**src/rtl/pipe_ctrl_pkg.sv**
```systemverilog
// rtl/pipe_ctrl_pkg.sv - shared types and constants for the pipeline hazard controller
package pipe_ctrl_pkg;

    typedef enum logic {
        RUN     = 1'b0,
        MD_WAIT = 1'b1
    } ctrlState_t;

    localparam logic [4:0]  REG_ZERO  = 5'd0;
    localparam logic [31:0] NOP_INSTR = 32'h0000_0000;

endpackage

```
**src/rtl/pipeline_hazard_ctrl_if.sv**
```systemverilog
// rtl/pipeline_hazard_ctrl_if.sv - pipeline stage inputs and hazard control outputs
interface pipeline_hazard_ctrl_if #(
    parameter int CNT_W = 16
);
    logic             ID_EX_MemRead;
    logic [4:0]       ID_EX_RegWriteAdd;
    logic [4:0]       IF_ID_RegAdd1;
    logic [4:0]       IF_ID_RegAdd2;
    logic             IF_ID_UsesRt;
    logic             MD_Start;
    logic             Branch_Taken;
    logic             PC_Write;
    logic             IF_ID_Write;
    logic             IF_ID_Flush;
    logic             ID_EX_Mux;
    logic             MD_Go;
    logic             MD_Busy;
    logic [CNT_W-1:0] Stall_Count;

    // Pipeline side: drives stage information, observes controls.
    modport master (
        output ID_EX_MemRead, ID_EX_RegWriteAdd, IF_ID_RegAdd1, IF_ID_RegAdd2,
               IF_ID_UsesRt, MD_Start, Branch_Taken,
        input  PC_Write, IF_ID_Write, IF_ID_Flush, ID_EX_Mux, MD_Go, MD_Busy,
               Stall_Count
    );

    // Controller side.
    modport slave (
        input  ID_EX_MemRead, ID_EX_RegWriteAdd, IF_ID_RegAdd1, IF_ID_RegAdd2,
               IF_ID_UsesRt, MD_Start, Branch_Taken,
        output PC_Write, IF_ID_Write, IF_ID_Flush, ID_EX_Mux, MD_Go, MD_Busy,
               Stall_Count
    );
endinterface

```
**src/rtl/hazard_detect_unit.sv**
```systemverilog
// rtl/hazard_detect_unit.sv - load-use hazard detection between EX and ID
module hazard_detect_unit
    import pipe_ctrl_pkg::*;
(
    input  logic       memRead,
    input  logic [4:0] exDest,
    input  logic [4:0] idRs,
    input  logic [4:0] idRt,
    input  logic       usesRt,
    output logic       loadUse
);
    // A load into $0 never creates a dependency; rt only matters if ID reads it.
    always_comb begin
        loadUse = memRead && (exDest != REG_ZERO) &&
                  ((exDest == idRs) || (usesRt && (exDest == idRt)));
    end
endmodule

```
**src/rtl/pipeline_hazard_ctrl.sv**
```systemverilog
// rtl/pipeline_hazard_ctrl.sv - stall/flush sequencer for PC, IF/ID and ID/EX
module pipeline_hazard_ctrl
    import pipe_ctrl_pkg::*;
#(
    parameter int MD_LATENCY = 32,
    parameter int CNT_W      = 16
)(
    input  logic                 clk,
    input  logic                 rst,
    pipeline_hazard_ctrl_if.slave hz
);
    localparam logic [7:0] MD_INIT = 8'(MD_LATENCY - 1);

    ctrlState_t       state, nextState;
    logic [7:0]       mdCnt, nextMdCnt;
    logic [CNT_W-1:0] stallCnt;
    logic             loadUse;
    logic             pcWrite, ifIdWrite, ifIdFlush, idExMux, mdGo;

    hazard_detect_unit u_hdu (
        .memRead (hz.ID_EX_MemRead),
        .exDest  (hz.ID_EX_RegWriteAdd),
        .idRs    (hz.IF_ID_RegAdd1),
        .idRt    (hz.IF_ID_RegAdd2),
        .usesRt  (hz.IF_ID_UsesRt),
        .loadUse (loadUse)
    );

    // Next state and hazard controls; branch beats load-use beats mult/div.
    always_comb begin
        nextState = state;
        nextMdCnt = mdCnt;
        pcWrite   = 1'b1;
        ifIdWrite = 1'b1;
        ifIdFlush = 1'b0;
        idExMux   = 1'b0;
        mdGo      = 1'b0;
        if (rst) begin
            pcWrite   = 1'b0;
            ifIdWrite = 1'b0;
            idExMux   = 1'b1;
            nextState = RUN;
            nextMdCnt = 8'd0;
        end else begin
            case (state)
                RUN: begin
                    if (hz.Branch_Taken) begin
                        ifIdFlush = 1'b1;
                        idExMux   = 1'b1;
                    end else if (loadUse) begin
                        pcWrite   = 1'b0;
                        ifIdWrite = 1'b0;
                        idExMux   = 1'b1;
                    end else if (hz.MD_Start) begin
                        pcWrite   = 1'b0;
                        ifIdWrite = 1'b0;
                        idExMux   = 1'b1;
                        mdGo      = 1'b1;
                        nextMdCnt = MD_INIT;
                        nextState = MD_WAIT;
                    end
                end
                MD_WAIT: begin
                    if (hz.Branch_Taken) begin
                        // The mult/div was on the wrong path; its result is dropped downstream.
                        ifIdFlush = 1'b1;
                        idExMux   = 1'b1;
                        nextMdCnt = 8'd0;
                        nextState = RUN;
                    end else if (mdCnt != 8'd0) begin
                        pcWrite   = 1'b0;
                        ifIdWrite = 1'b0;
                        idExMux   = 1'b1;
                        nextMdCnt = mdCnt - 8'd1;
                    end else begin
                        // Release; MD_Start still asserted here is the same op, not a new one.
                        nextState = RUN;
                    end
                end
                default: nextState = RUN;
            endcase
        end
    end

    // State and mult/div countdown registers.
    always_ff @(posedge clk) begin
        state <= nextState;
        mdCnt <= nextMdCnt;
    end

    // Saturating count of cycles in which the PC was held.
    always_ff @(posedge clk) begin
        if (rst) begin
            stallCnt <= '0;
        end else if (!pcWrite && (stallCnt != {CNT_W{1'b1}})) begin
            stallCnt <= stallCnt + 1'b1;
        end
    end

    assign hz.PC_Write    = pcWrite;
    assign hz.IF_ID_Write = ifIdWrite;
    assign hz.IF_ID_Flush = ifIdFlush;
    assign hz.ID_EX_Mux   = idExMux;
    assign hz.MD_Go       = mdGo;
    assign hz.MD_Busy     = (state == MD_WAIT) && !rst;
    assign hz.Stall_Count = stallCnt;
endmodule

```
**src/flat_wrapper.sv**
```systemverilog
// flat-port wrapper written by rule: the top's interface ports become plain ports
module pipeline_hazard_ctrl_flat import pipe_ctrl_pkg::*;
#(
    parameter int MD_LATENCY = 32,
    parameter int CNT_W      = 16
)
  (clk, rst, hz_ID_EX_MemRead, hz_ID_EX_RegWriteAdd, hz_IF_ID_RegAdd1, hz_IF_ID_RegAdd2, hz_IF_ID_UsesRt, hz_MD_Start, hz_Branch_Taken, hz_PC_Write, hz_IF_ID_Write, hz_IF_ID_Flush, hz_ID_EX_Mux, hz_MD_Go, hz_MD_Busy, hz_Stall_Count);
  pipeline_hazard_ctrl_if #(.CNT_W(CNT_W)) hz_i ();
  input  logic clk;
  input  logic rst;
  input wire logic [$bits(hz_i.ID_EX_MemRead)-1:0] hz_ID_EX_MemRead;
  input wire logic [$bits(hz_i.ID_EX_RegWriteAdd)-1:0] hz_ID_EX_RegWriteAdd;
  input wire logic [$bits(hz_i.IF_ID_RegAdd1)-1:0] hz_IF_ID_RegAdd1;
  input wire logic [$bits(hz_i.IF_ID_RegAdd2)-1:0] hz_IF_ID_RegAdd2;
  input wire logic [$bits(hz_i.IF_ID_UsesRt)-1:0] hz_IF_ID_UsesRt;
  input wire logic [$bits(hz_i.MD_Start)-1:0] hz_MD_Start;
  input wire logic [$bits(hz_i.Branch_Taken)-1:0] hz_Branch_Taken;
  output wire logic [$bits(hz_i.PC_Write)-1:0] hz_PC_Write;
  output wire logic [$bits(hz_i.IF_ID_Write)-1:0] hz_IF_ID_Write;
  output wire logic [$bits(hz_i.IF_ID_Flush)-1:0] hz_IF_ID_Flush;
  output wire logic [$bits(hz_i.ID_EX_Mux)-1:0] hz_ID_EX_Mux;
  output wire logic [$bits(hz_i.MD_Go)-1:0] hz_MD_Go;
  output wire logic [$bits(hz_i.MD_Busy)-1:0] hz_MD_Busy;
  output wire logic [$bits(hz_i.Stall_Count)-1:0] hz_Stall_Count;
  assign hz_i.ID_EX_MemRead = hz_ID_EX_MemRead;
  assign hz_i.ID_EX_RegWriteAdd = hz_ID_EX_RegWriteAdd;
  assign hz_i.IF_ID_RegAdd1 = hz_IF_ID_RegAdd1;
  assign hz_i.IF_ID_RegAdd2 = hz_IF_ID_RegAdd2;
  assign hz_i.IF_ID_UsesRt = hz_IF_ID_UsesRt;
  assign hz_i.MD_Start = hz_MD_Start;
  assign hz_i.Branch_Taken = hz_Branch_Taken;
  assign hz_PC_Write = hz_i.PC_Write;
  assign hz_IF_ID_Write = hz_i.IF_ID_Write;
  assign hz_IF_ID_Flush = hz_i.IF_ID_Flush;
  assign hz_ID_EX_Mux = hz_i.ID_EX_Mux;
  assign hz_MD_Go = hz_i.MD_Go;
  assign hz_MD_Busy = hz_i.MD_Busy;
  assign hz_Stall_Count = hz_i.Stall_Count;
  pipeline_hazard_ctrl #(.MD_LATENCY(MD_LATENCY), .CNT_W(CNT_W)) u_core (.clk(clk), .rst(rst), .hz(hz_i));
endmodule
```
**config.mk**
```make
export PLATFORM = asap7
export DESIGN_NAME = pipeline_hazard_ctrl_flat
export DESIGN_NICKNAME = d
export VERILOG_FILES = /design/src/rtl/pipe_ctrl_pkg.sv /design/src/rtl/pipeline_hazard_ctrl_if.sv /design/src/rtl/hazard_detect_unit.sv /design/src/rtl/pipeline_hazard_ctrl.sv /design/src/flat_wrapper.sv
export SDC_FILE = /design/constraint.sdc
export NUM_CORES = 1
export LEC_CHECK = 0
export BUFFER_PORTS_ARGS = -buffer_cell BUFx4_ASAP7_75t_R
export CAP_MARGIN = 20
export CORE_MARGIN = 2
export CORE_UTILIZATION = 55
export CORNER = WC
export CTS_CLUSTER_SIZE = 10
export DETAILED_ROUTE_END_ITERATION = 6
export PLACE_DENSITY_LB_ADDON = 0.3
export SYNTH_ARGS = -nofsm -noshare
export SYNTH_HDL_FRONTEND = slang
export SYNTH_HIERARCHICAL = 1
export SYNTH_MINIMUM_KEEP_SIZE = 0
export SYNTH_SLANG_ARGS = --single-unit
```
**constraint.sdc**
```tcl
# times in ps, capacitances in fF
create_clock -name clk -period 1240 [get_ports clk]
set_clock_uncertainty 20 [all_clocks]
set_input_delay 124 -clock clk [delete_from_list [all_inputs] [get_ports clk]]
set_output_delay 124 -clock clk [all_outputs]
set_load 0.5 [all_outputs]
```
==> impl_metrics.py, run 1 <==
metrics = {
    "clocking": {
        "cts_buffer_depth": 2,
        "cts_tree": "done",
        "htree_levels": 1,
        "hold_buffers": 0,
        "cts_setup_buffers": 0,
        "path_clk_slew_ps": 65,
        "cts_resized": 0,
        "cts_root_buffer": "BUFx2",
        "clk_latency_ps": 74,
        "cts_buffers": 3,
        "cts.sinks": 25,
    },
    "yosys": {
        "yosys-top-cells-count": "DFFHQNx1, INVx1, BUFx2",
        "postSynthAreaPerCell_um2": 0.126,
        "yosys_warnings": 34,
        "yosysTopAreaCellShare_pct": 30.5,
        "ys_async_sr_fraction_pct": 0,
        "ys_types": 33,
        "yosys_register_bits": 25,
        "synthTopCellsByArea": "DFFHQNx1, XNOR2x2, INVx1",
        "syn_area_um2": 23.9,
        "synth_cells": 190,
        "synth_largest_area_cell": "DFFHQNx1",
        "synthFlopType": "DFFHQNx1",
        "yosysMostFrequentCell": "DFFHQNx1",
        "ys_seq_area_share_pct": 30.5,
        "synth_nets": 211,
    },
    "timing": {
        "fin_ws_ps": 609,
        "finalHoldViolations": 0,
        "rsz0062_at_grt": "no",
        "final-setup-viol-count": 0,
        "final.setup.tns_ps": 0,
        "slew_headroom_pct": 39.1,
        "fmax_mhz": 1580,
        "worst_slew_pin_slew_ps": 195,
        "finalCriticalPeriod_ps": 631,
        "fin_crit_sh_pct": 50.9,
        "drv_slew": 0,
    },
    "layout": {
        "drive_above_1_share_pct": 37.9,
        "fillCellCount": 215,
        "fin_cells": 265,
        "area_growth_pct": 18.3,
        "insertedDiodeCount": 0,
        "post-route-util_pct": 69.7,
        "nets": 241,
    },
    "grt": {
        "grt_pass1_vias": 1745,
        "grt_pass1_wl_um": 771,
        "grt_start_max_net_pins": 21,
        "grt_overflow": 0,
        "grt_usage_pct": 5.23,
    },
    "worst_setup_path": {
        "cp-end-kind": "output pin",
        "worstRegToRegCells": 5,
        "crit_path_max_fanout": 5,
        "cp.arrival_ps": 487,
        "required_ps": 1096,
        "cp-start-kind": "input pin",
        "criticalPathCategory": "input pin to output pin",
    },
    "floorplanning": {
        "coreArea_um2": 40.6,
        "die_h_um": 10.6,
        "ios": 43,
        "rows": 23,
        "start_util_pct": 58.9,
        "die_area_um2": 112,
        "die_x_um": 10.6,
    },
    "placed_design": {
        "pre_cts_slack_ps": 608,
        "portBuffers": 42,
        "placed_cells": 261,
        "dp_hpwl_um": 398,
        "place_congestion": 0.521,
    },
    "detailed_routing": {
        "route.vias.total": 1723,
        "routed_wl_um": 474,
        "drt_iter0_drc": 65,
        "drc": 0,
        "wl_per_cell_um": 1.79,
        "dr.pass1.iters": 2,
        "routed_via_density": 6.50,
        "postRouteAntennaNets": 0,
    },
    "power": {
        "peakVddDrop_uv": 573,
        "pwr-share-comb_pct": 28.0,
        "p_sw_share_pct": 28.3,
        "internal_power_uw": 28.3,
        "p_seq_share_pct": 51.9,
        "p_leak_uw": 0.380,
        "power.density_nw_per_um2": 1420,
        "p_clk_share_pct": 20.2,
        "power_switching_uw": 11.3,
    },
    "outcome": {
        "outcome": "finished, final reports clean",
    },
    "min_path": {
        "hold_class": "flop to flop",
        "whs_path_depth": 1,
    },
    "run": {
        "cap_violations": 0,
    },
}
flip-flops by register name, indices dropped and copies added, names as in the netlist:
signal	cells
u_core/hz.Stall_Count	16
u_core/mdCnt	8
u_core/state	1
critical path, stage by stage:
cell	delay, ps
BUFx4	32
XNOR2x1	32
AND4x1	45
AND3x1	36
OA211x2	43
INVx1	16
AO32x1	61
OR2x2	52
BUFx4	43
final timing paths:
kind / from / endpoint / slack [ps]
hold reg to reg: u_core/mdCnt[7]$_SDFFE_PP0P_ / u_core/mdCnt[7]$_SDFFE_PP0P_ / 54
hold / removal: u_core/mdCnt[7]$_SDFFE_PP0P_ / u_core/mdCnt[7]$_SDFFE_PP0P_ / 54
setup reg to reg: u_core/mdCnt[0]$_SDFFE_PP0P_ / u_core/hz.Stall_Count[5]$_SDFFE_PP0P_ / 747
setup / recovery: hz_ID_EX_RegWriteAdd[0] / hz_PC_Write / 609
cell usage in the layout, fill, tap and decap left out, drive strengths merged, types with 7 or more instances in the layout:
cell type	n
BUF	46
AOI21	7
OA211	8
XNOR2	14
AO21	10
NOR2	9
DFFHQN	25
OR3	11
AND3	10
OAI21	8
INV	24
metrics by stage:
stage	hold WS [ps]	total power (uW)	instance area, um2
floorplan	51.4	29.9	23.9
global placement	53.1	32.5	28.0
detailed placement	55.6	32.8	28.0
CTS	54.4	40.1	28.3
global route	57.0	41.3	28.3
finish	54.3	40.0	28.3
power by group through the flow:
stage | sequential, uW | clock, uW | combinational (uW)
final | 20.8 | 8.07 | 11.2
after detailed placement | 21.5 | 0 | 11.2
after global routing | 20.8 | 8.74 | 11.7
after floorplan | 21.2 | 0 | 8.70
after CTS | 20.7 | 8.13 | 11.2
after global placement | 21.5 | 0 | 11.0
layer usage:
| metal | track usage, % | wire [um] | vias up |
|---|---|---|---|
| M1 | - | - | 707 |
| M2 | 9.45 | 158 | 907 |
| M3 | 11.3 | 241 | 78 |
| M4 | 1.84 | 33 | 31 |
| M5 | 2.78 | 40 | 0 |
| M6 | 0 | 0 | 0 |
| M7 | 0 | 0 | - |
kinds of logic after synthesis:
family,share of synthesized area [%]
compound gates,21.2
xor+xnor,9.64
buf+inv,10.9
flops,30.5
simple gates,27.8
area by class of cell:
class	instances	area, um2	share of cell area (%)
Clock buffer	4	0.292	1.03
Timing Repair Buffer	42	4.29	15.2
Inverter	24	1.05	3.71
Sequential cell	25	7.29	25.8
Multi-Input combinational cell	124	14.0	49.6
Tap cell	46	1.34	4.74
Note: power is estimated with default switching activity, not from simulation.
==> run 2, diff against run 1 <==
--- a/config.mk
+++ b/config.mk
@@ -8,7 +8,7 @@
 export BUFFER_PORTS_ARGS = -buffer_cell BUFx4_ASAP7_75t_R
 export CAP_MARGIN = 20
 export CORE_MARGIN = 2
-export CORE_UTILIZATION = 55
+export CORE_UTILIZATION = 49
 export CORNER = WC
 export CTS_CLUSTER_SIZE = 10
 export DETAILED_ROUTE_END_ITERATION = 6
==> constraint.sdc (replaced) <==
# times in ps, capacitances in fF
create_clock -name clk -period 580 [get_ports clk]
set_clock_uncertainty 20 [all_clocks]
set_input_delay 58 -clock clk [delete_from_list [all_inputs] [get_ports clk]]
set_output_delay 58 -clock clk [all_outputs]
set_load 0.5 [all_outputs]
==> run 2 against run 1 <==
Core utilization is 8.5 points lower. Sequential share of layout area is 0.24 points lower. Via count is 0.81% higher. Wire length is 3.6% lower. Global-route usage is 0.66 points lower. Final cell count is 2.3% higher. Worst hold slack worse by 36 ps. Critical endpoint is now hz_IF_ID_Write.
==> impl_metrics.py, run 2 (same netlist as run 1, synthesis figures left out) <==
metrics = {
    "timing": {
        "fin_crit_sh_pct": 89.9,
        "worst_slew_pin_slew_ps": 104,
        "finalHoldViolations": 0,
        "drv_slew": 0,
        "slew_headroom_pct": 67.5,
        "final.setup.tns_ps": 0,
        "rsz0062_at_grt": "no",
        "finalCriticalPeriod_ps": 521,
        "final-setup-viol-count": 0,
        "fmax_mhz": 1920,
    },
    "min_path": {
        "hp-start": "rst",
        "whs_path_depth": 3,
        "hold_end": "u_core/state$_SDFF_PP0_",
        "hold_class": "input pin to flop",
    },
    "outcome": {
        "outcome": "finished, final reports clean",
    },
    "floorplanning": {
        "coreArea_um2": 46.7,
        "die_h_um": 11.0,
        "rows": 25,
        "die_x_um": 11.0,
        "start_util_pct": 51.2,
        "ios": 43,
        "die_area_um2": 121,
    },
    "clocking": {
        "clk_latency_ps": 73,
        "cts_buffer_depth": 2,
        "cts_setup_buffers": 0,
        "cts.sinks": 25,
        "path_clk_slew_ps": 66,
        "cts_tree": "done",
        "cts_root_buffer": "BUFx2",
        "htree_levels": 1,
        "cts_resized": 0,
        "cts_buffers": 3,
    },
    "worst_setup_path": {
        "required_ps": 502,
        "r2r_end": "u_core/hz.Stall_Count[5]$_SDFFE_PP0P_",
        "cp-start-kind": "flop",
        "criticalPathCategory": "flop to output pin",
        "reg2reg_from": "u_core/mdCnt[0]$_SDFFE_PP0P_",
        "crit_path_max_fanout": 9,
        "cp.arrival_ps": 443,
        "worstRegToRegCells": 5,
        "cp-end-kind": "output pin",
        "r2r_setup_slack_ps": 93,
    },
    "detailed_routing": {
        "routed_via_density": 6.41,
        "wl_per_cell_um": 1.69,
        "postRouteAntennaNets": 0,
        "drt_iter0_drc": 36,
        "dr.pass1.iters": 4,
        "drc": 0,
        "routed_wl_um": 457,
        "route.vias.total": 1737,
    },
    "power": {
        "power.density_nw_per_um2": 2980,
        "peakVddDrop_uv": 899,
        "p_leak_uw": 0.382,
    },
    "layout": {
        "final_common_cell": "BUFx4",
        "final_cell_mix": "BUFx4, DFFHQNx1, INVx1",
        "insertedDiodeCount": 0,
        "largest_reg_flops": 16,
        "fillCellCount": 279,
        "area_growth_pct": 19.4,
        "post-route-util_pct": 61.2,
        "fin_cells": 271,
        "nets": 243,
        "drive_above_1_share_pct": 38.5,
    },
    "grt": {
        "grt_usage_pct": 4.57,
        "grt_start_max_net_pins": 18,
        "grt_overflow": 0,
        "grt_pass1_wl_um": 749,
        "grt_pass1_vias": 1634,
    },
    "placed_design": {
        "portBuffers": 42,
        "dp_hpwl_um": 389,
        "placed_cells": 266,
        "place_congestion": 0.524,
    },
    "run": {
        "cap_violations": 0,
    },
}
-- run 2: stage by stage --
step	area, um2	hold slack, ps	setup WS [ps]	total power (uW)
floorplan	23.9	51.4	63.8	63.6
global placement	28.2	53.9	51.8	69.4
detailed placement	28.2	54.4	46.6	69.5
CTS	28.5	17.5	56.9	85.7
global route	28.5	14.8	40.5	88.1
finish	28.5	18.3	58.8	85.0
-- run 2: where the power goes --
| part | leakage (uW) | switching (uW) | internal (uW) |
|---|---|---|---|
| registers | 0.0648 | 1.91 | 42.3 |
| logic | 0.314 | 10.4 | 12.9 |
| clock network | 0.00377 | 11.7 | 5.49 |
| total | 0.382 | 24.0 | 60.6 |
-- run 2: area by class of cell --
type                    instances  area, um2  area share [%]
clock buffers                   4      0.292            1.02
inverters                      24       1.05            3.68
multi-input cells             124       14.0            49.1
flip-flops and latches         25       7.29            25.5
well taps                      50       1.46            5.11
repair buffers                 44       4.43            15.5
-- run 2: how the worst max path moves through the flow --
stage | startpoint | endpoint | slack [ps]
after floorplan | hz_IF_ID_RegAdd2[2] | u_core/hz.Stall_Count[11]$_SDFFE_PP0P_ | 64
after global placement | hz_ID_EX_RegWriteAdd[2] | u_core/hz.Stall_Count[5]$_SDFFE_PP0P_ | 52
after detailed placement | hz_ID_EX_RegWriteAdd[2] | u_core/hz.Stall_Count[5]$_SDFFE_PP0P_ | 47
after CTS | u_core/mdCnt[0]$_SDFFE_PP0P_ | hz_PC_Write | 57
after global routing | u_core/mdCnt[0]$_SDFFE_PP0P_ | hz_IF_ID_Write | 40
final | u_core/mdCnt[0]$_SDFFE_PP0P_ | hz_IF_ID_Write | 59
-- run 2: timing repair --
action / CTS / global route
setup endpoints to repair: 0 / 0
hold endpoints to repair: 6 / 0
hold buffers: 1 / 0
-- run 2: critical path: stages, from the launching register on --
cell	delay [ps]
DFFHQNx1	127
AND5x2	96
AND3x2	63
OR2x2	44
BUFx4	39
-- run 2: layer usage --
| layer | up-vias | part of all wire, % | track usage (%) | wire, um |
|---|---|---|---|---|
| M5 | 0 | 4.8 | 1.38 | 22 |
| M4 | 29 | 7.2 | 1.71 | 33 |
| M1 | 712 | - | - | - |
| M2 | 908 | 40 | 9.78 | 182 |
| M7 | - | 0 | 0 | 0 |
| M3 | 88 | 48 | 9.25 | 218 |
| M6 | 0 | 0 | 0 | 0 |
